File: config.mk
export PLATFORM = asap7
export DESIGN_NAME = mul_div_unit
export DESIGN_NICKNAME = d
export VERILOG_FILES = /design/src/rtl/mdu_pkg.sv /design/src/rtl/adder.sv /design/src/rtl/mul_div_unit.sv
export SDC_FILE = /design/constraint.sdc
export NUM_CORES = 1
export LEC_CHECK = 0
export BUFFER_PORTS_ARGS = -buffer_cell BUFx4_ASAP7_75t_R
export CORE_MARGIN = 2
export CORE_UTILIZATION = 45
export CORNER = BC
export CTS_CLUSTER_DIAMETER = 50
export CTS_CLUSTER_SIZE = 8
export DETAILED_ROUTE_END_ITERATION = 8
export PLACE_DENSITY = 0.74
export SYNTH_ARGS = -nofsm -noshare
export SYNTH_HDL_FRONTEND = slang
export SYNTH_SLANG_ARGS = --single-unit
File: constraint.sdc
# times in ps, capacitances in fF
create_clock -name clk -period 1400 [get_ports clk]
set_input_delay 420 -clock clk [delete_from_list [all_inputs] [get_ports clk]]
set_output_delay 420 -clock clk [all_outputs]
set_load 0.5 [all_outputs]
File: src/rtl/mdu_pkg.sv
// Shared types and helpers for the iterative RV32M multiply/divide unit.
//   md_op_e     : RV32M funct3 operation encoding
//   mdu_state_e : control FSM states
//   is_div / is_rem / signed_a / signed_b : operation decode helpers
package mdu_pkg;

  typedef enum logic [2:0] {
    OP_MUL    = 3'b000,
    OP_MULH   = 3'b001,
    OP_MULHSU = 3'b010,
    OP_MULHU  = 3'b011,
    OP_DIV    = 3'b100,
    OP_DIVU   = 3'b101,
    OP_REM    = 3'b110,
    OP_REMU   = 3'b111
  } md_op_e;

  typedef enum logic [1:0] {
    IDLE = 2'd0,
    CALC = 2'd1,
    FIX  = 2'd2
  } mdu_state_e;

  function automatic logic is_div(input md_op_e op);
    return op[2];
  endfunction

  function automatic logic is_rem(input md_op_e op);
    return op[2] & op[1];
  endfunction

  // rs1 is treated as signed by MULH, MULHSU, DIV and REM
  function automatic logic signed_a(input md_op_e op);
    return (op == OP_MULH) || (op == OP_MULHSU) || (op == OP_DIV) || (op == OP_REM);
  endfunction

  // rs2 is treated as signed by MULH, DIV and REM
  function automatic logic signed_b(input md_op_e op);
    return (op == OP_MULH) || (op == OP_DIV) || (op == OP_REM);
  endfunction

endpackage

File: src/rtl/adder.sv
// Ripple-free behavioural WIDTH-bit adder with carry in/out.
// The single arithmetic element of the multiply/divide unit.
//   a, b : addends
//   cin  : carry in (set with an inverted b to subtract / negate)
//   sum  : low WIDTH bits of a + b + cin
//   cout : carry out (1 = no borrow when subtracting)
module adder #(
  parameter int WIDTH = 32
) (
  input  logic [WIDTH-1:0] a,
  input  logic [WIDTH-1:0] b,
  input  logic             cin,
  output logic [WIDTH-1:0] sum,
  output logic             cout
);

  assign {cout, sum} = {1'b0, a} + {1'b0, b} + {{WIDTH{1'b0}}, cin};

endmodule

File: src/rtl/mul_div_unit.sv
// Iterative RV32M multiply/divide unit (radix-2 shift-add multiply,
// restoring divide). One operation at a time through a start/busy
// handshake; fixed latency of WIDTH+1 edges from accept to done.
// All arithmetic goes through one time-shared adder instance.
//   clk, rst : clock, synchronous active-high reset
//   start    : request, accepted when busy=0 and flush=0
//   op       : RV32M funct3 operation
//   a, b     : rs1 / rs2 operands
//   flush    : abort any in-flight operation (no done, result kept)
//   busy     : operation in flight
//   done     : one-cycle pulse, result valid
//   result   : result, held until the next done
module mul_div_unit
  import mdu_pkg::*;
#(
  parameter int WIDTH = 32
) (
  input  logic             clk,
  input  logic             rst,
  input  logic             start,
  input  logic [2:0]       op,
  input  logic [WIDTH-1:0] a,
  input  logic [WIDTH-1:0] b,
  input  logic             flush,
  output logic             busy,
  output logic             done,
  output logic [WIDTH-1:0] result
);

  localparam int CNT_W = $clog2(WIDTH + 1);
  localparam logic [WIDTH-1:0] MIN_NEG = {1'b1, {(WIDTH-1){1'b0}}};

  mdu_state_e       state, state_nxt;
  logic [CNT_W-1:0] cnt;
  md_op_e           op_in, op_q;
  logic             accept;
  logic             sign_a, sign_b, div_zero, div_ovf, seen_one;
  logic [WIDTH-1:0] hi, lo, opnd;
  logic [WIDTH-1:0] shifted, a_mag;
  logic             div_ok, mul_bit;
  logic [WIDTH-1:0] add_a, add_b, add_sum;
  logic             add_cin, add_cout;
  logic [WIDTH-1:0] fix_val, fix_out;
  logic             fix_neg, fix_cin;

  // Divide-by-zero and signed-overflow results replace the computed value.
  // REM/REMU by zero need no override: with a zero divisor every trial
  // subtract commits unchanged, so the remainder already equals a.
  function automatic logic [WIDTH-1:0] special_result(
    input md_op_e           o,
    input logic             dz,
    input logic             ovf,
    input logic [WIDTH-1:0] val
  );
    if (dz && !is_rem(o)) return '1;
    if (ovf) return is_rem(o) ? '0 : MIN_NEG;
    return val;
  endfunction

  assign op_in  = md_op_e'(op);
  assign accept = (state == IDLE) && start && !flush;

  always_ff @(posedge clk) begin
    if (rst) state <= IDLE;
    else     state <= state_nxt;
  end

  always_comb begin
    state_nxt = state;
    busy      = (state != IDLE);
    if (flush) begin
      state_nxt = IDLE;
    end else begin
      case (state)
        IDLE:    if (start) state_nxt = CALC;
        CALC:    if (cnt == CNT_W'(1)) state_nxt = FIX;
        FIX:     state_nxt = IDLE;
        default: state_nxt = IDLE;
      endcase
    end
  end

  adder #(.WIDTH(WIDTH)) u_adder (
    .a    (add_a),
    .b    (add_b),
    .cin  (add_cin),
    .sum  (add_sum),
    .cout (add_cout)
  );

  // Partial remainder shifted left with the next dividend bit. Its lost MSB
  // makes it exceed any WIDTH-bit divisor, so the trial subtract succeeds.
  assign shifted = {hi[WIDTH-2:0], lo[WIDTH-1]};
  assign div_ok  = add_cout | hi[WIDTH-1];

  // A negative multiplier is negated serially, LSB first: bits are copied up
  // to and including the first 1, and inverted after it.
  assign mul_bit = lo[0] ^ (sign_b & seen_one);

  // In IDLE the adder negates the incoming a.
  assign a_mag = (signed_a(op_in) && a[WIDTH-1]) ? add_sum : a;

  always_comb begin
    fix_val = hi;
    fix_neg = sign_a ^ sign_b;
    fix_cin = 1'b1;
    case (op_q)
      OP_MUL, OP_DIV, OP_DIVU:      fix_val = lo;
      // high word of a negated 2*WIDTH product: carry in only if low word is 0
      OP_MULH, OP_MULHSU, OP_MULHU: fix_cin = (lo == '0);
      OP_REM, OP_REMU:              fix_neg = sign_a;
      default: ;
    endcase
  end

  always_comb begin
    add_a   = '0;
    add_b   = ~a;
    add_cin = 1'b1;
    case (state)
      CALC: begin
        if (is_div(op_q)) begin
          // signed divisor is kept raw: rem + b equals rem - |b| when b < 0
          add_a   = shifted;
          add_b   = sign_b ? opnd : ~opnd;
          add_cin = ~sign_b;
        end else begin
          add_a   = hi;
          add_b   = opnd;
          add_cin = 1'b0;
        end
      end
      FIX: begin
        add_a   = '0;
        add_b   = ~fix_val;
        add_cin = fix_cin;
      end
      default: ;
    endcase
  end

  assign fix_out = special_result(op_q, div_zero, div_ovf, fix_neg ? add_sum : fix_val);

  // Accept: capture operands as magnitudes
  always_ff @(posedge clk) begin
    if (accept) begin
      op_q     <= op_in;
      sign_a   <= signed_a(op_in) & a[WIDTH-1];
      sign_b   <= signed_b(op_in) & b[WIDTH-1];
      div_zero <= is_div(op_in) && (b == '0);
      div_ovf  <= ((op_in == OP_DIV) || (op_in == OP_REM)) && (a == MIN_NEG) && (b == '1);
      seen_one <= 1'b0;
      hi       <= '0;
      if (is_div(op_in)) begin
        lo   <= a_mag;
        opnd <= b;
      end else begin
        lo   <= b;
        opnd <= a_mag;
      end
    // Iterate: one multiplier bit or one quotient bit per cycle
    end else if (state == CALC) begin
      if (is_div(op_q)) begin
        hi <= div_ok ? add_sum : shifted;
        lo <= {lo[WIDTH-2:0], div_ok};
      end else begin
        seen_one <= seen_one | lo[0];
        if (mul_bit) {hi, lo} <= {add_cout, add_sum, lo[WIDTH-1:1]};
        else         {hi, lo} <= {1'b0, hi, lo[WIDTH-1:1]};
      end
    end
  end

  // Sign fix and result publication
  always_ff @(posedge clk) begin
    if (rst) begin
      cnt    <= '0;
      done   <= 1'b0;
      result <= '0;
    end else begin
      done <= 1'b0;
      if (flush)              cnt <= '0;
      else if (accept)        cnt <= CNT_W'(WIDTH);
      else if (state == CALC) cnt <= cnt - CNT_W'(1);
      if ((state == FIX) && !flush) begin
        done   <= 1'b1;
        result <= fix_out;
      end
    end
  end

endmodule

File: asap7_excerpts/config.mk
# Some lines of asap7/config.mk
# The design's config.mk overrides what is set with ?=.
export DONT_USE_CELLS          = *x1p*_ASAP7* *xp*_ASAP7*
export DONT_USE_CELLS          += SDF* ICG*
export MIN_ROUTING_LAYER       ?= M2
export MIN_CLK_ROUTING_LAYER   ?= M4
export MAX_ROUTING_LAYER       ?= M7
File: asap7_excerpts/tech.lef
# Some lines of asap7/lef/asap7_tech_1x_201209.lef
LAYER M1
  TYPE ROUTING ;
  DIRECTION VERTICAL ;
  PITCH 0.036 ;
  WIDTH 0.018 ;
END M1
LAYER M2
  TYPE ROUTING ;
  DIRECTION HORIZONTAL ;
  WIDTH 0.018 ;
  PITCH 0.045 0.036 ;
END M2
LAYER M3
  TYPE ROUTING ;
  DIRECTION VERTICAL ;
  PITCH 0.036 ;
  WIDTH 0.018 ;
END M3
LAYER M4
  TYPE ROUTING ;
  DIRECTION HORIZONTAL ;
  PITCH 0.048 ;
  WIDTH 0.024 ;
END M4
LAYER M5
  TYPE ROUTING ;
  DIRECTION VERTICAL ;
  PITCH 0.048 ;
  WIDTH 0.024 ;
END M5
LAYER M6
  TYPE ROUTING ;
  DIRECTION HORIZONTAL ;
  PITCH 0.064 ;
  WIDTH 0.032 ;
END M6
LAYER M7
  TYPE ROUTING ;
  DIRECTION VERTICAL ;
  PITCH 0.064 ;
  WIDTH 0.032 ;
  TYPE ROUTING ;
  DIRECTION VERTICAL ;
END M7
# Some lines of asap7/lef/asap7sc7p5t_28_R_1x_220121a.lef
SITE asap7sc7p5t
  CLASS CORE ;
  SIZE 0.054 BY 0.270 ;
END asap7sc7p5t
File: asap7_excerpts/setRC.tcl
# Some lines of asap7/setRC.tcl
# kohm/um and fF/um, for estimates until the routed wires are extracted.
set_layer_rc -layer M2 -resistance 4.62311E-02 -capacitance 1.84542E-01
set_layer_rc -layer M3 -resistance 3.63251E-02 -capacitance 1.53955E-01
set_layer_rc -layer M4 -resistance 2.03083E-02 -capacitance 1.89434E-01
set_layer_rc -layer M5 -resistance 1.93005E-02 -capacitance 1.71593E-01
set_layer_rc -layer M6 -resistance 1.18619E-02 -capacitance 1.76146E-01
set_layer_rc -layer M7 -resistance 1.25311E-02 -capacitance 1.47030E-01
set_wire_rc -signal -resistance 3.23151E-02 -capacitance 1.73323E-01
set_wire_rc -clock -resistance 5.13971E-02 -capacitance 1.44549E-01
File: asap7_excerpts/cells.lib
/* Parts of the Liberty data used for synthesis and timing (excerpt, values as in the source). It
   holds, for a selection of cell families, the type with the most total area after synthesis of the
   first run. Some cells of the worst setup path after synthesis of the first run are included. Some
   of that path's arcs have their delay table, in full. Further tables are examples, with their
   first few index points only. All files have the units and conditions of the first. Other cells,
   attributes and tables are omitted. */
/* asap7/lib/NLDM/asap7sc7p5t_AO_RVT_FF_nldm_211120.lib.gz */
library (asap7sc7p5t_AO_RVT_FF_nldm_211120) {
  delay_model : table_lookup;
  capacitive_load_unit (1,ff);
  leakage_power_unit : "1pW";
  time_unit : "1ps";
  voltage_unit : "1V";
  input_threshold_pct_fall : 50;
  input_threshold_pct_rise : 50;
  nom_temperature : 0;
  nom_voltage : 0.77;
  output_threshold_pct_fall : 50;
  output_threshold_pct_rise : 50;
  slew_lower_threshold_pct_fall : 10;
  slew_lower_threshold_pct_rise : 10;
  slew_upper_threshold_pct_fall : 90;
  slew_upper_threshold_pct_rise : 90;
  operating_conditions (PVT_0P77V_0C) {
    process : 1;
    temperature : 0;
    voltage : 0.77;
  }
  lu_table_template (delay_template_7x7_x1) {
    variable_1 : input_net_transition;
    variable_2 : total_output_net_capacitance;
  }
  power_lut_template (power_template_7x7_x1) {
    variable_1 : input_transition_time;
    variable_2 : total_output_net_capacitance;
  }
  cell (AO21x1_ASAP7_75t_R) {
    area : 0.08748;
    leakage_power () {
      value : 82.0151;
    }
    pin (Y) {
      direction : output;
      function : "(A1 * A2) + (B)";
      internal_power () {
        related_pin : "B";
        when : "(!A1 * !A2)";
        rise_power (power_template_7x7_x1) {
          index_1 ("5, 10");
          index_2 ("0.72, 1.44, 2.88");
          values ( \
            "0.124563, 0.130423, 0.135505", \
            "0.118582, 0.123404, 0.128664" \
          );
        }
      }
    }
    pin (A1) {
      direction : input;
      capacitance : 0.620008;
      rise_capacitance : 0.620008;
      fall_capacitance : 0.611597;
    }
    pin (A2) {
      direction : input;
      capacitance : 0.634173;
      rise_capacitance : 0.634173;
      fall_capacitance : 0.634001;
    }
    pin (B) {
      direction : input;
      capacitance : 0.634463;
      rise_capacitance : 0.626818;
      fall_capacitance : 0.634463;
    }
  }
  cell (AOI211x1_ASAP7_75t_R) {
    area : 0.17496;
    pin (Y) {
      direction : output;
      function : "(!A1 * !B * !C) + (!A2 * !B * !C)";
      timing () {
        related_pin : "A1";
        timing_sense : negative_unate;
        timing_type : combinational;
        cell_fall (delay_template_7x7_x1) {
          index_1 ("5, 10, 20, 40, 80, 160, 320");
          index_2 ("0.72, 1.44, 2.88, 5.76, 11.52, 23.04, 46.08");
          values ( \
            "11.1803, 14.1946, 20.0739, 31.6969, 54.7263, 100.663, 192.489", \
            "12.0943, 15.143, 21.05, 32.618, 55.6875, 101.597, 193.419", \
            "13.9119, 17.0942, 22.98, 34.6337, 57.7447, 103.589, 195.404", \
            "16.8629, 20.3469, 26.8467, 38.7082, 61.7836, 107.546, 199.293", \
            "21.2204, 25.4828, 32.6533, 46.1589, 69.9087, 115.82, 207.501", \
            "27.6055, 32.8625, 41.8516, 57.3693, 84.3531, 131.966, 223.835", \
            "36.5639, 43.307, 54.657, 74.0676, 106.169, 160.604, 256.284" \
          );
        }
      }
    }
    pin (A1) {
      direction : input;
      capacitance : 0.91577;
      rise_capacitance : 0.9071;
      fall_capacitance : 0.91577;
    }
    pin (A2) {
      direction : input;
      capacitance : 0.997;
      rise_capacitance : 0.981187;
      fall_capacitance : 0.997;
    }
    pin (B) {
      direction : input;
      capacitance : 0.975073;
      rise_capacitance : 0.958762;
      fall_capacitance : 0.975073;
    }
    pin (C) {
      direction : input;
      capacitance : 1.05968;
      rise_capacitance : 1.05968;
      fall_capacitance : 1.05803;
    }
  }
}
/* asap7/lib/NLDM/asap7sc7p5t_INVBUF_RVT_FF_nldm_220122.lib.gz */
library (asap7sc7p5t_INVBUF_RVT_FF_nldm_211120) {
  lu_table_template (delay_template_7x7_x1) {
    variable_1 : input_net_transition;
    variable_2 : total_output_net_capacitance;
  }
  cell (BUFx6f_ASAP7_75t_R) {
    area : 0.1458;
    pin (Y) {
      direction : output;
      function : "A";
      timing () {
        related_pin : "A";
        timing_sense : positive_unate;
        timing_type : combinational;
        cell_fall (delay_template_7x7_x1) {
          index_1 ("5, 10, 20, 40, 80, 160, 320");
          index_2 ("2.88, 5.76, 11.52, 23.04, 46.08, 92.16, 184.32");
          values ( \
            "11.6621, 13.293, 16.0337, 20.8956, 30.1405, 48.369, 84.7359", \
            "13.3651, 14.9841, 17.745, 22.5971, 31.841, 50.0699, 86.4332", \
            "16.4406, 18.0847, 20.795, 25.6444, 34.9128, 53.1437, 89.5148", \
            "20.8547, 22.59, 25.426, 30.38, 39.6808, 57.9089, 94.2168", \
            "27.0463, 28.9333, 31.9833, 37.1106, 46.4456, 64.7215, 101.006", \
            "35.7222, 37.8226, 41.1084, 46.4533, 55.8543, 74.0139, 110.301", \
            "48.2373, 50.5824, 54.2681, 60.1279, 69.7688, 87.9994, 124.265" \
          );
        }
      }
    }
    pin (A) {
      direction : input;
      capacitance : 1.33316;
      rise_capacitance : 1.33316;
      fall_capacitance : 1.32962;
    }
  }
}
/* asap7/lib/NLDM/asap7sc7p5t_OA_RVT_FF_nldm_211120.lib.gz */
library (asap7sc7p5t_OA_RVT_FF_nldm_211120) {
  lu_table_template (delay_template_7x7_x1) {
    variable_1 : input_net_transition;
    variable_2 : total_output_net_capacitance;
  }
  cell (OA211x2_ASAP7_75t_R) {
    area : 0.11664;
    leakage_power () {
      value : 109.87;
    }
    pin (Y) {
      direction : output;
      function : "(A1 * B * C) + (A2 * B * C)";
    }
    pin (A1) {
      direction : input;
      capacitance : 0.541166;
      rise_capacitance : 0.536639;
      fall_capacitance : 0.541166;
    }
    pin (A2) {
      direction : input;
      capacitance : 0.570419;
      rise_capacitance : 0.570067;
      fall_capacitance : 0.570419;
    }
    pin (B) {
      direction : input;
      capacitance : 0.437017;
      rise_capacitance : 0.437017;
      fall_capacitance : 0.430291;
    }
    pin (C) {
      direction : input;
      capacitance : 0.447261;
      rise_capacitance : 0.447261;
      fall_capacitance : 0.439142;
    }
  }
  cell (OA21x2_ASAP7_75t_R) {
    area : 0.10206;
    pin (Y) {
      direction : output;
      function : "(A1 * B) + (A2 * B)";
      timing () {
        related_pin : "A1";
        timing_sense : positive_unate;
        timing_type : combinational;
        cell_fall (delay_template_7x7_x1) {
          index_1 ("5, 10, 20, 40, 80, 160, 320");
          index_2 ("1.44, 2.88, 5.76, 11.52, 23.04, 46.08, 92.16");
          values ( \
            "16.9888, 19.4744, 23.5925, 30.8285, 44.4644, 71.2803, 124.764", \
            "18.0556, 20.5361, 24.6566, 31.9028, 45.534, 72.3642, 125.871", \
            "20.2547, 22.7275, 26.8179, 34.0033, 47.6281, 74.5127, 127.923", \
            "23.7309, 26.284, 30.5035, 37.8566, 51.5199, 78.3427, 131.831", \
            "29.0106, 31.7012, 36.047, 43.5237, 57.2979, 84.1206, 137.581", \
            "36.7434, 39.6477, 44.2654, 51.9074, 65.7758, 92.7177, 146.326", \
            "48.0763, 51.3305, 56.2412, 64.256, 78.4745, 105.434, 158.912" \
          );
        }
      }
    }
    pin (A1) {
      direction : input;
      capacitance : 0.618357;
      rise_capacitance : 0.61012;
      fall_capacitance : 0.618357;
    }
    pin (A2) {
      direction : input;
      capacitance : 0.64849;
      rise_capacitance : 0.64849;
      fall_capacitance : 0.648421;
    }
    pin (B) {
      direction : input;
      capacitance : 0.636321;
      rise_capacitance : 0.636321;
      fall_capacitance : 0.629252;
    }
  }
}
/* asap7/lib/NLDM/asap7sc7p5t_SIMPLE_RVT_FF_nldm_211120.lib.gz */
library (asap7sc7p5t_SIMPLE_RVT_FF_nldm_250407) {
  cell (AND2x2_ASAP7_75t_R) {
    area : 0.08748;
    cell_leakage_power : 91.3895;
    leakage_power () {
      value : 91.3895;
    }
    pin (Y) {
      direction : output;
      function : "(A * B)";
    }
    pin (A) {
      direction : input;
      capacitance : 0.565527;
      rise_capacitance : 0.565527;
      fall_capacitance : 0.554236;
    }
    pin (B) {
      direction : input;
      capacitance : 0.577011;
      rise_capacitance : 0.576139;
      fall_capacitance : 0.577011;
    }
  }
  cell (NAND2x1_ASAP7_75t_R) {
    area : 0.08748;
    cell_leakage_power : 73.0228;
    leakage_power () {
      value : 73.0228;
    }
    pin (Y) {
      direction : output;
      function : "(!A) + (!B)";
    }
    pin (A) {
      direction : input;
      capacitance : 1.07898;
      rise_capacitance : 1.07898;
      fall_capacitance : 1.04531;
    }
    pin (B) {
      direction : input;
      capacitance : 1.08055;
      rise_capacitance : 1.07894;
      fall_capacitance : 1.08055;
    }
  }
}
/* asap7/lib/NLDM/asap7sc7p5t_SEQ_RVT_FF_nldm_220123.lib */
library (asap7sc7p5t_SEQ_RVT_FF_nldm_220123) {
  power_lut_template (passive_power_template_7x1) {
    variable_1 : input_transition_time;
  }
  cell (DFFHQNx1_ASAP7_75t_R) {
    area : 0.2916;
    leakage_power () {
      value : 150.698;
    }
    pin (QN) {
      direction : output;
      function : "IQN";
    }
    pin (CLK) {
      direction : input;
      capacitance : 0.52201;
      rise_capacitance : 0.517449;
      fall_capacitance : 0.52201;
      internal_power () {
        when : "(!D * !QN)";
        fall_power (passive_power_template_7x1) {
          index_1 ("5, 10, 20");
          values ( \
            "0.729938, 0.724046, 0.718802" \
          );
        }
      }
    }
    pin (D) {
      direction : input;
      capacitance : 0.62135;
      rise_capacitance : 0.62135;
      fall_capacitance : 0.619256;
    }
    ff (IQN,IQNN) {
      clocked_on : "CLK";
      next_state : "!D";
    }
  }
}
# --- Yosys cells after proc, flatten, opt, wreduce, memory -nomap -nowiden ---
# Index checks and enable logic that the tools add are counted.
word_totals:
  ff_bits: 145
  out_inout_bits: 34
  wordCells: 112
op_classes:
  add_sub_neg: 3
  n_eq_ne: 18
  mux: 35
  n_bitwise: 13
  reduce_logical: 29
ops:
  columns: ["operator", "count"]
  rows:
  - ["32-bit two-way mux", 21]
  - ["32-bit inverter", 3]
  - ["32-bit equality test (second input constant)", 2]
  - ["32-bit zero test", 2]
  - ["32-bit one-hot mux with 2 select lines", 1]
  - ["32-bit by 32-bit adder with 33-bit output", 1]
  - ["33-bit by 1-bit adder with 33-bit output", 1]
  - ["3-bit equality test (second input constant)", 6]
  - ["6-bit two-way mux", 2]
  - ["3-bit by 2-bit equality test with 1-bit output (second input constant)", 3]
  - ["3-bit OR reduction", 3]
  - ["1-bit logical AND", 8]
  - ["1-bit two-way mux", 7]
  - ["3-bit by 1-bit equality test with 1-bit output (second input constant)", 2]
  - ["6-bit by 1-bit equality test with 1-bit output (second input constant)", 1]
  - ["1-bit logical OR", 6]
  - ["6-bit by 1-bit subtractor with 6-bit output (second input constant)", 1]
  - ["1-bit bitwise AND", 4]
  - ["2-bit two-way mux", 2]
  - ["2-bit inequality test (second input constant)", 2]
  - ["2-bit one-hot mux with 2 select lines", 1]
  - ["2-bit AND reduction", 2]
  - ["2-bit nonzero test", 2]
  - ["2-bit OR reduction", 2]
  - ["other kinds (9)", 13]

# --- Longest topological paths before layout ---
# Gate-level depths: netlist of the first run.
depth:
  ltp_word: 11
  depth_mapped: 22

# --- Modules after synthesis ---
# From an unflattened synthesis of the first run, not the netlist that was laid out.
unflattened:
  hier_cells: 1815
  hier_area_um2: 204.266
by_module_without_submodules:
  columns: ["module", "n_inst", "cells_per_inst", "area_per_inst_um2"]
  rows:
  - ["mul_div_unit", 1, 1505, 169.551]
  - ["adder", 1, 310, 34.715]

# --- Worst setup path before layout of the first run ---
# No wires, ideal clock.
synth_timing:
  path_kind: "input -> register"
  startpoint: "in a[0]"
  endpoint: "reg hi[25]"
  arrival_ps: 738.7
  slack_ps: 646.1
  stages: 17
  n_path_buf: 2
  path_cell_list: "AND2x2 AO21x1 OA21x2 FAx1 FAx1 OR4x1 AO21x1 AOI21x1 AOI211x1 OAI21x1 AOI21x1 OA21x2 BUFx6f BUFx12f AND2x2 AOI21x1 OA211x2"
synth_via:
  elab_chain_cells: 7
synth_rtl:
  columns: ["item", "line", "text"]
  rows:
  - ["start: declaration", "mul_div_unit.sv:22", "input logic [WIDTH-1:0] a,"]
  - ["32-bit inverter (*)", "mul_div_unit.sv:118", "add_b = ~a;"]
  - ["32-bit one-hot mux with 2 select lines (*)", "mul_div_unit.sv:120", "case (state)"]
  - ["32-bit by 32-bit adder with 33-bit output (*)", "adder.sv:17", "assign {cout, sum} = {1'b0, a} + {1'b0, b} + {{WIDTH{1'b0}}, cin};"]
  - ["33-bit by 1-bit adder with 33-bit output (*)", "adder.sv:17", null]
  - ["1-bit OR", "mul_div_unit.sv:94", "assign div_ok = add_cout | hi[WIDTH-1];"]
  - ["32-bit two-way mux", "mul_div_unit.sv:164", "hi <= div_ok ? add_sum : shifted;"]
  - ["32-bit two-way mux (*)", "mul_div_unit.sv:163", "if (is_div(op_q)) begin"]
  - ["end signal: assignment", "mul_div_unit.sv:164", null]
  - ["end signal: assignment", "mul_div_unit.sv:168", "if (mul_bit) {hi, lo} <= {add_cout, add_sum, lo[WIDTH-1:1]};"]
  - ["end signal: assignment", "mul_div_unit.sv:169", "else {hi, lo} <= {1'b0, hi, lo[WIDTH-1:1]};"]
  - ["end: declaration", "mul_div_unit.sv:38", "logic [WIDTH-1:0] hi, lo, opnd;"]
# Every way passes the cells marked *; elsewhere a longest branch is shown, timed or not.
# A chain may end at the register's enable or synchronous reset.

# --- Final worst setup path of the first run ---
layout_timing:
  startpoint: "in a[0]"
  endpoint: "reg hi[23]"
# Same word-level chain as after synthesis.

# --- The excerpt's cells in the synthesized netlist of the first run ---
synth_cells_by_type:
  columns: ["lib_cell", "count", "area_um2"]
  rows:
  - ["DFFHQNx1", 145, 42.282]
  - ["AO21x1", 267, 23.357]
  - ["OA211x2", 130, 15.163]
  - ["AND2x2", 151, 13.209]
  - ["OA21x2", 126, 12.860]
  - ["NAND2x1", 128, 11.197]
  - ["AOI211x1", 22, 3.849]
  - ["BUFx6f", 4, 0.583]
  - ["types not in the excerpt (43)", 896, 91.110]
  - ["total", 1869, 213.612]

# --- Slew, load and delay along the worst setup path after synthesis of the first run ---
# No wires, ideal clock.
synth_launch:
  path_kind: "input -> register"
  port_arrival_ps: 420.0
synth_arcs:
  columns: ["lib_cell", "arc", "edges", "in_slew_ps", "fanout", "output_load_fF", "arc_delay_ps", "t_out_ps"]
  rows:
  - ["AND2x2", "B->Y", "fall->fall", 0.0, 1, 0.63, 11.0, 431.0]
  - ["AO21x1", "B->Y", "fall->fall", 5.5, 1, 0.65, 14.9, 445.9]
  - ["OA21x2", "A2->Y", "fall->fall", 7.1, 1, 2.24, 18.9, 464.8]
  - ["FAx1", "B->CON", "fall->rise", 10.2, 2, 2.73, 27.0, 491.8]
  - ["FAx1", "A->CON", "rise->fall", 46.4, 2, 1.74, 22.6, 514.4]
  - ["OR4x1", "A->Y", "fall->fall", 31.3, 1, 0.63, 27.9, 542.3]
  - ["AO21x1", "A2->Y", "fall->fall", 9.8, 2, 1.69, 17.7, 559.9]
  - ["AOI21x1", "A2->Y", "fall->rise", 11.8, 3, 2.08, 12.7, 572.7]
  - ["AOI211x1", "A1->Y", "rise->fall", 18.0, 6, 5.83, 34.5, 607.2]
  - ["OAI21x1", "A1->Y", "fall->rise", 61.4, 3, 2.46, 25.4, 632.6]
  - ["AOI21x1", "A1->Y", "rise->fall", 31.4, 3, 1.70, 14.2, 646.7]
  - ["OA21x2", "A1->Y", "fall->fall", 17.5, 1, 1.33, 19.5, 666.2]
  - ["BUFx6f", "A->Y", "fall->fall", 7.9, 10, 9.20, 15.9, 682.2]
  - ["BUFx12f", "A->Y", "fall->fall", 11.2, 10, 9.30, 15.3, 697.5]
  - ["AND2x2", "B->Y", "fall->fall", 8.3, 1, 1.24, 14.7, 712.2]
  - ["AOI21x1", "B->Y", "fall->rise", 7.5, 1, 0.57, 7.9, 720.1]
  - ["OA211x2", "A2->Y", "rise->rise", 10.4, 1, 0.62, 18.6, 738.7]
synth_capture:
  arrival_ps: 738.7
  t_required_ps: 1384.8
  slack_ps: 646.1

==> metrics.yaml, run 1 <==
timing:
  worst_pin_slew_ps: 229
  rsz0062_at_grt: "false"
  fin_crit_ps: 820
  fin_crit_sh_pct: 58.6
  maxSlewViolCount: 0
  fin_setup_tns_ps: 0
  hold_viol_final: 0
  maxSlewHeadroom_pct: 28.6
  fmax_ghz: 1.22
  finalSetupViolations: 0
  skew_ps: 7.81
power:
  report.power.total_mw: 0.832
  total_leakage_power_nw: 147
  vdd_drop_max_uv: 1650
  p_per_area_nw_per_um2: 3680
outcome:
  status: "complete, no violations"
synth:
  synth_top_area_share_pct: 19.8
  synth_fp_nets: 1942
  async_reset_ff_share_pct: 0
  synth_ff_type: "DFFHQNx1"
  synth-seq-cells: 145
  synth_cells: 1869
  synth.distinct_cells: 51
  yosys-top-cells-area: "DFFHQNx1 (20%), AO21x1 (11%), OA211x2 (7.1%), AND2x2 (6.2%), OA21x2 (6.0%)"
  netlist_area_um2: 214
  synth_seq_area_share_pct: 19.8
  yosysWarnings: 1
  synth.avg_cell_area_um2: 0.114
  yosysTopAreaCell: "DFFHQNx1"
critical_path:
  worstPathRequired_ps: 1448
  path_delay_family: "compound AO/OA/AOI/OAI gates"
  cp.arrival_ps: 868
  crit_fanout: 46
  setup.worst_path.class: "input pin to flop"
  path_buf_inv: 1
  end_kind: "flop"
  cp_slowest_cell: "OA21x2"
  critPathLaunchType: "input pin"
  path_cells: "BUFx4 -> AND2x2 -> AO21x1 -> OA21x2 -> FAx1 -> FAx1 -> OR4x1 -> AO21x1 -> AOI21x1 -> AOI211x1 -> OAI21x1 -> AOI21x1 -> OA21x2 -> AND2x2 -> OR4x1 -> OAI21x1"
  critPathMaxStageDelay_ps: 67
global_route:
  grt_pass1_vias: 16099
  track_usage_pct: 12.2
  overflow: 0
  grt_max_degree: 79
  grt_pass1_wl_um: 10100
layout:
  area_growth_pct: 5.79
  diodes: 0
  final_cell_mix: "AO21x1 (267), AND2x2 (151), DFFHQNx1 (144)"
  layout-drive-gt1-share_pct: 37.6
  final_cells: 2018
  mostFrequentLayoutCell: "AO21x1"
  nets: 1918
clock_network:
  clockBufferDepth: 2
  tritoncts: "built"
  postCtsHoldBufs: 0
  insertion_delay_ps: 65
  numCtsBuffers: 17
  clk_pin_slew_ps: 11
  cts_resized: 0
  post-cts-setup-buffers: 0
  root_buffer: "BUFx8"
  cts.sinks: 145
  cts_max_level: 4
drt:
  wl_m2_um: 2230
  dr.pass1.iters: 4
  num_vias: 19473
  route.detailed.drc: 0
  drt_iter0_drc: 535
  drt_wl_total_um: 7060
  m4_length_um: 1570
  ant_nets: 0
  m3_length_um: 3110
  wl_per_cell_um: 3.50
  viasPerCell: 9.65
placement:
  portBuffers: 104
  hpwl_um: 5050
  dp.cells: 1986
  gp_congestion: 0.629
run:
  maxCapViolations: 0
floorplan:
  pin_count: 105
  die_h_um: 25.8
  fp.dieW_um: 25.8
  start_util_pct: 45.6
  core_um2: 469
  rows: 80
  dieArea_um2: 665
min_path:
  hold_path_class: "flop to flop"
==> state kept, by name (all words and copies together), names as in the netlist <==
register,flops
result,32
opnd,32
state,2
done,1
lo,32
seen_one,1
sign_a,1
op_q,3
div_ovf,1
div_zero,1
sign_b,1
cnt,6
hi,32
==> Yosys cell counts (4+ instances only) <==
master    number
OR2x2         34
OA222x2        4
OA21x2       126
DFFHQNx1     145
AND3x1        51
OAI21x1       40
AOI21x1       85
AOI22x1        4
BUFx2        138
AOI221x1      20
OR5x1          7
AND5x1        11
NAND2x1      128
AO22x1         5
AO221x1       49
OA22x2         6
NOR2x1        93
AO211x2        4
OR3x1         32
AOI211x1      22
AO32x1        13
MAJx2         11
BUFx6f         4
NOR3x1         6
AO21x1       267
XOR2x2        18
AO31x2         5
INVx1        128
BUFx3         13
XNOR2x2       40
AND2x2       151
OAI22x1        5
AO222x2        6
OR4x1         25
AND4x1        23
OA211x2      130
==> final timing paths <==
path / from / endpoint / slack [ps] / cells after the start
setup / recovery: a[0] / hi[23] / 580 / 16
hold / removal: opnd[29] / opnd[29] / 37 / 1
setup reg to reg: state[0] / hi[23] / 645 / 14
hold reg to reg: opnd[29] / opnd[29] / 37 / 1
==> power breakdown <==
group          internal [mW]  switching, mW
clock network          0.133         0.0890
logic                  0.179          0.200
registers              0.192         0.0382
total                  0.505          0.327
==> cells by family (layout without fill, tap and decap cells) <==
family	count (synthesis)	after routing	synth area share, %
compound gates	796	796	42.2
xor+xnor	59	59	4.44
fa+ha+maj	13	13	0.867
buf+inv	290	279	8.59
flops	145	145	19.8
simple gates	566	566	24.1
==> layer usage <==
metal	global-route usage, %	vias to the layer above	share of wire, %
M5	1.73	16	1.9
M7	0	-	0
M6	0	0	0.14
M4	8.53	208	22
M1	-	6704	-
M2	27.2	10369	32
M3	22.3	2176	44
==> final cells by class <==
cell class	count	area, µm²
Multi-Input combinational cell	1434	153
Fill cell	2328	243
Sequential cell	145	42.3
Timing Repair Buffer	116	11.7
Inverter	131	5.82
Tap cell	160	4.67
Clock inverter	12	2.38
Clock buffer	20	6.09
==> stage by stage <==
step | worst slack (ps) | hold WS [ps] | util [%] | area [µm²]
after global placement | 541 | 36.6 | 46.4 | 218
after floorplan | 646 | 35.7 | - | 214
final | 580 | 36.9 | 48.2 | 226
after global routing | 575 | 38.3 | 48.2 | 226
after detailed placement | 537 | 36.8 | 46.4 | 218
after CTS | 603 | 37.0 | 48.2 | 226
Note: power is estimated with default switching activity, not from simulation.
==> inputs of run 2 (changes only) <==
Settings changed: PLACE_DENSITY 0.74 to 0.77.
Clock period 1400 ps to 675 ps, I/O delays scaled along.
==> metrics.yaml, run 2 (same netlist as run 1, synthesis figures left out) <==
drt:
  wl_m2_um: 2250  # was 2230 µm
  drt_wl_total_um: 7020  # was 7060 µm
  m3_length_um: 3140  # was 3110 µm
  top_layer: "M6"  # unchanged
  wl_per_cell_um: 3.46  # was 3.50 µm
  viasPerCell: 9.57  # was 9.65
  num_vias: 19425  # was 19473
  m4_length_um: 1470  # was 1570 µm
  route.detailed.drc: 0  # unchanged
  drt_iter0_drc: 527  # was 535
  dr.pass1.iters: 4  # unchanged
  ant_nets: 0  # unchanged
floorplan:
  rows: 80  # unchanged
  die_h_um: 25.8  # unchanged
  pin_count: 105  # unchanged
  dieArea_um2: 665  # unchanged
  core_um2: 469  # unchanged
  start_util_pct: 45.6  # unchanged
  fp.dieW_um: 25.8  # unchanged
clock_network:
  cts_max_level: 4  # unchanged
  post-cts-setup-buffers: 0  # unchanged
  root_buffer: "BUFx8"  # unchanged
  insertion_delay_ps: 62  # was 65 ps
  cts.sinks: 145  # unchanged
  cts_resized: 0  # unchanged
  clk_pin_slew_ps: 12  # was 11 ps
  tritoncts: "built"  # unchanged
  numCtsBuffers: 17  # unchanged
  clockBufferDepth: 2  # unchanged
  postCtsHoldBufs: 0  # unchanged
power:
  report.power.total_mw: 1.77  # was 0.832 mW
  netSwitchingFraction_pct: 38.2  # was 39.3%
  sequentialPowerShare_pct: 26.6  # was 27.7%
  p_int_mw: 1.09  # was 0.505 mW
  power_frac_comb_pct: 45.0  # was 45.6%
  p_per_area_nw_per_um2: 7740  # was 3680 nW/µm²
  clockPowerShare_pct: 28.4  # was 26.7%
  total_leakage_power_nw: 150  # was 147 nW
  vdd_drop_max_uv: 3610  # was 1650 µV
  p_sw_mw: 0.675  # was 0.327 mW
global_route:
  grt_pass1_wl_um: 10100  # about the same
  grt_max_degree: 115  # was 79
  track_usage_pct: 12.1  # was 12.2%
  grt_pass1_vias: 16365  # was 16099
  overflow: 0  # unchanged
layout:
  area_growth_pct: 6.76  # was 5.79%
  nets: 1930  # was 1918
  final_cells: 2030  # was 2018
  diodes: 0  # unchanged
  design_area_um2: 228  # was 226 µm²
  mostFrequentLayoutCell: "AO21x1"  # unchanged
  fillers: 2260  # was 2328
  final_core_util_pct: 48.6  # was 48.2%
  final_cell_mix: "AO21x1 (267), AND2x2 (151), DFFHQNx1 (144)"  # unchanged
  layout-drive-gt1-share_pct: 38.0  # was 37.6%
timing:
  hold_ws_ps: 38.7  # was 36.9 ps
  fin_crit_sh_pct: 83.9
  fin_ws_ps: 109  # was 580 ps
  maxSlewViolCount: 10  # was 0
  worst_pin_slew_ps: 325  # was 229 ps
  fmax_ghz: 1.77
  finalSetupViolations: 0  # unchanged
  maxSlewHeadroom_pct: -1.54  # was 28.6%
  fin_crit_ps: 566
  rsz0062_at_grt: "false"  # unchanged
  skew_ps: 5.71  # was 7.81 ps
  hold_viol_final: 0  # unchanged
  fin_setup_tns_ps: 0  # unchanged
placement:
  pre_cts_ws_ps: 54.4  # was 537 ps
  gp_congestion: 0.689  # was 0.629
  dp.cells: 1998  # was 1986
  hpwl_um: 5020  # was 5050 µm
  placed_area_um2: 219  # was 218 µm²
  portBuffers: 104  # unchanged
critical_path:
  cp-startpoint: "a[0]"  # unchanged
  path_buf_inv: 2  # was 1
  path_delay_family: "compound AO/OA/AOI/OAI gates"  # unchanged
  cp.arrival_ps: 612  # was 868 ps
  reg2reg_from: "op_q[2]"  # was state[0]
  critPathMaxStageDelay_ps: 42  # was 67 ps
  crit_fanout: 21  # was 46
  path_cells: "BUFx4 -> AND2x2 -> AO21x1 -> OA21x2 -> FAx1 -> FAx1 -> OR4x1 -> AO21x1 -> AOI21x1 -> AOI211x1 -> OAI21x1 -> AOI21x1 -> OA21x2 -> BUFx6f -> AND2x2 -> OR4x1 -> OAI21x1"  # was BUFx4 -> AND2x2 -> AO21x1 -> OA21x2 -> FAx1 -> FAx1 -> OR4x1 -> AO21x1 -> AOI21x1 -> AOI211x1 -> OAI21x1 -> AOI21x1 -> OA21x2 -> AND2x2 -> OR4x1 -> OAI21x1
  critPathLaunchType: "input pin"  # unchanged
  cp_slowest_cell: "OA21x2"  # unchanged
  setup.worst_path.class: "input pin to flop"  # unchanged
  worstPathRequired_ps: 721  # was 1448 ps
  end_kind: "flop"  # unchanged
outcome:
  status: "complete, but fails checks"  # was complete, no violations
  violations: "max-slew violations"
min_path:
  hold_path_class: "flop to flop"  # unchanged
  hold_start: "opnd[29]"  # unchanged
run:
  maxCapViolations: 0  # unchanged
run 2: worst register-to-register path, stage delays in order, from the launching register on:
cell and delay [ps]:
DFFHQNx2 50, INVx4 34, OA21x2 44, AND2x2 20, AO21x1 17, AOI22x1 10, OA21x2 21, FAx1 29
FAx1 25, OR4x1 30, AO21x1 19, AOI21x1 14, AOI211x1 41, OAI21x1 36, AOI21x1 17, OA21x2 42
BUFx6f 30, AND2x2 22, OR4x1 29, OAI21x1 7
run 2: routing by layer:
layer,vias up,global-route usage [%]
M4,200,7.10
M3,2194,22.7
M6,0,0
M7,-,0
M5,10,1.88
M2,10293,27.4
M1,6728,-
run 2: cell type report:
cell class                 count  area (µm²)  area share (%)
clock buffer                  22        7.09            3.11
tap                          160        4.67            2.05
multi-input combinational   1434         153            67.1
clock inverter                10        2.00           0.876
sequential                   145        42.3            18.5
timing repair buffer         128        13.1            5.75
inverter                     131        5.82            2.55
run 2: power groups by stage:
stage          clock network [mW]  registers [mW]  logic, mW
4_1_cts                     0.500           0.467      0.776
2_1_floorplan                   0           0.455      0.687
3_3_place_gp                    0           0.475      0.768
3_5_place_dp                    0           0.476      0.774
5_1_grt                     0.512           0.472      0.811
6_report                    0.501           0.470      0.795
run 2: worst paths after layout:
kind	end	slack [ps]	cells past startpoint
worst max-delay path	hi[23]	109	17
worst min-delay path	opnd[29]	39	1
worst max register to register	hi[23]	127	19
worst min register to register	opnd[29]	39	1
==> inputs of run 3 (changes only) <==
Clock period 675 ps to 470 ps, I/O delays scaled along.
==> metrics.yaml, run 3 (same netlist as run 1, synthesis figures left out) <==
outcome:
  status: "complete, no violations"  # was complete, but fails checks
min_path:
  hold_path_class: "flop to flop"  # unchanged
clock_network:
  cts_max_level: 4  # unchanged
  root_buffer: "BUFx8"  # unchanged
  insertion_delay_ps: 64  # was 62 ps
  numCtsBuffers: 17  # unchanged
  clk_pin_slew_ps: 14  # was 12 ps
  cts.sinks: 145  # unchanged
  postCtsHoldBufs: 0  # unchanged
  clockBufferDepth: 2  # unchanged
  post-cts-setup-buffers: 0  # unchanged
  cts_resized: 0  # unchanged
  tritoncts: "built"  # unchanged
drt:
  dr.pass1.iters: 4  # unchanged
  viasPerCell: 9.43  # was 9.57
  drt_iter0_drc: 557  # was 527
  m4_length_um: 1460  # was 1470 µm
  drt_wl_total_um: 6990  # was 7020 µm
  wl_per_cell_um: 3.34  # was 3.46 µm
  route.detailed.drc: 0  # unchanged
  m3_length_um: 3100  # was 3140 µm
  wl_m2_um: 2230  # was 2250 µm
  ant_nets: 0  # unchanged
  top_layer: "M6"  # unchanged
  num_vias: 19759  # was 19425
layout:
  final_cell_mix: "AO21x1 (267), AND2x2 (151), DFFHQNx1 (144)"  # unchanged
  area_growth_pct: 9.18  # was 6.76%
  layout-drive-gt1-share_pct: 40.2  # was 38.0%
  fillers: 2247  # was 2260
  multiInputGateArea_um2: 153  # unchanged
  seq_area_um2: 42.3  # unchanged
  nets: 1996  # was 1930
  mostFrequentLayoutCell: "AO21x1"  # unchanged
  design_area_um2: 233  # was 228 µm²
  diodes: 0  # unchanged
timing:
  hold_ws_ps: 38.1  # was 38.7 ps
  fmax_ghz: 2.16
  fin_crit_sh_pct: 98.7
  fin_crit_ps: 464
  finalSetupViolations: 0  # unchanged
  worst_pin_slew_ps: 195  # was 325 ps
  maxSlewHeadroom_pct: 38.9  # was -1.54%
  skew_ps: 7.98  # was 5.71 ps
  hold_viol_final: 0  # unchanged
  maxSlewViolCount: 0  # was 10
placement:
  hpwl_um: 5250  # was 5020 µm
  portBuffers: 104  # unchanged
  placed_area_um2: 225  # was 219 µm²
  gp_congestion: 0.638  # was 0.689
global_route:
  grt_pass1_vias: 16550  # was 16365
  overflow: 0  # unchanged
  grt_max_degree: 84  # was 115
  grt_pass1_wl_um: 10000  # was 10100 µm
  track_usage_pct: 12.0  # was 12.1%
floorplan:
  rows: 80  # unchanged
  die_h_um: 25.8  # unchanged
  core_um2: 469  # unchanged
  pin_count: 105  # unchanged
  dieArea_um2: 665  # unchanged
  start_util_pct: 45.6  # unchanged
  fp.dieW_um: 25.8  # unchanged
critical_path:
  crit_fanout: 11  # was 21
  worstPathRequired_ps: 518  # was 721 ps
  cp.arrival_ps: 512  # was 612 ps
  setup.worst_path.class: "flop to flop"  # was input pin to flop
  critPathLaunchType: "flop"  # was input pin
  end_kind: "flop"  # unchanged
power:
  vdd_drop_max_uv: 4980  # was 3610 µV
  p_per_area_nw_per_um2: 10900  # was 7740 nW/µm²
  total_leakage_power_nw: 155  # was 150 nW
run:
  maxCapViolations: 0  # unchanged
[run 3: cell types whose count changed in the layout (fill, tap and decap cells not counted), sizes merged]
cell / before / now
BUF: 150 / 219
CKINVDC: 4 / 1
INV: 137 / 136
[run 3: cell type report]
| cell class | count | area share [%] |
|---|---|---|
| Clock inverter | 6 | 0.369 |
| Timing Repair Buffer | 194 | 8.35 |
| Clock buffer | 25 | 3.01 |
| Sequential cell | 145 | 18.1 |
| Inverter | 131 | 2.50 |
| Multi-Input combinational cell | 1434 | 65.6 |
| Tap cell | 160 | 2.00 |
[run 3: critical path, cell delays in order, from the launching register on]
cell      delay, ps
DFFHQNx1         44
AND4x1           24
AND5x1           34
AND4x1           23
INVx1             6
AO32x1           25
FAx1             27
FAx1             28
OR4x1            31
AO21x1           18
AOI21x1          14
AOI211x1         21
BUFx3            22
OAI21x1          16
AOI21x1          11
OA21x2           24
BUFx6f           18
BUFx3            19
NAND2x1           9
OAI21x1          11
AOI221x1         12
[run 3: stage by stage]
step / setup slack [ps] / setup TNS [ps] / total power [mW] / util, % / std cells
CTS: 2.36 / 0 / 2.51 / 49.7 / 2094
detailed placement: -45.4 / -2089 / 1.84 / 48.0 / 2063
finish: 6.05 / 0 / 2.54 / 49.7 / 2095
global route: -0.489 / -0.489 / 2.58 / 49.7 / 2095
global placement: -43.3 / -1942 / 1.83 / 48.0 / 2063
floorplan: -0.0256 / -0.0256 / 1.64 / - / 1869
[run 3: path summary, 6_finish.rpt]
kind	from	to	slack [ps]	cells past startpoint
worst max register to register	lo[31]	hi[30]	6	20
worst min register to register	opnd[29]	opnd[29]	38	1
worst max-delay path	lo[31]	hi[30]	6	20
worst min-delay path	opnd[29]	opnd[29]	38	1
[run 3: routing by layer]
| metal | vias up | global-route usage [%] |
|---|---|---|
| M7 | - | 0 |
| M6 | 0 | 0 |
| M5 | 7 | 2.18 |
| M4 | 239 | 6.75 |
| M3 | 2295 | 22.3 |
| M2 | 10359 | 27.3 |
| M1 | 6859 | - |
[run 3: report_power, final]
part           switching [mW]  internal, mW
clock network           0.241         0.436
logic                   0.628         0.571
registers              0.0884         0.573
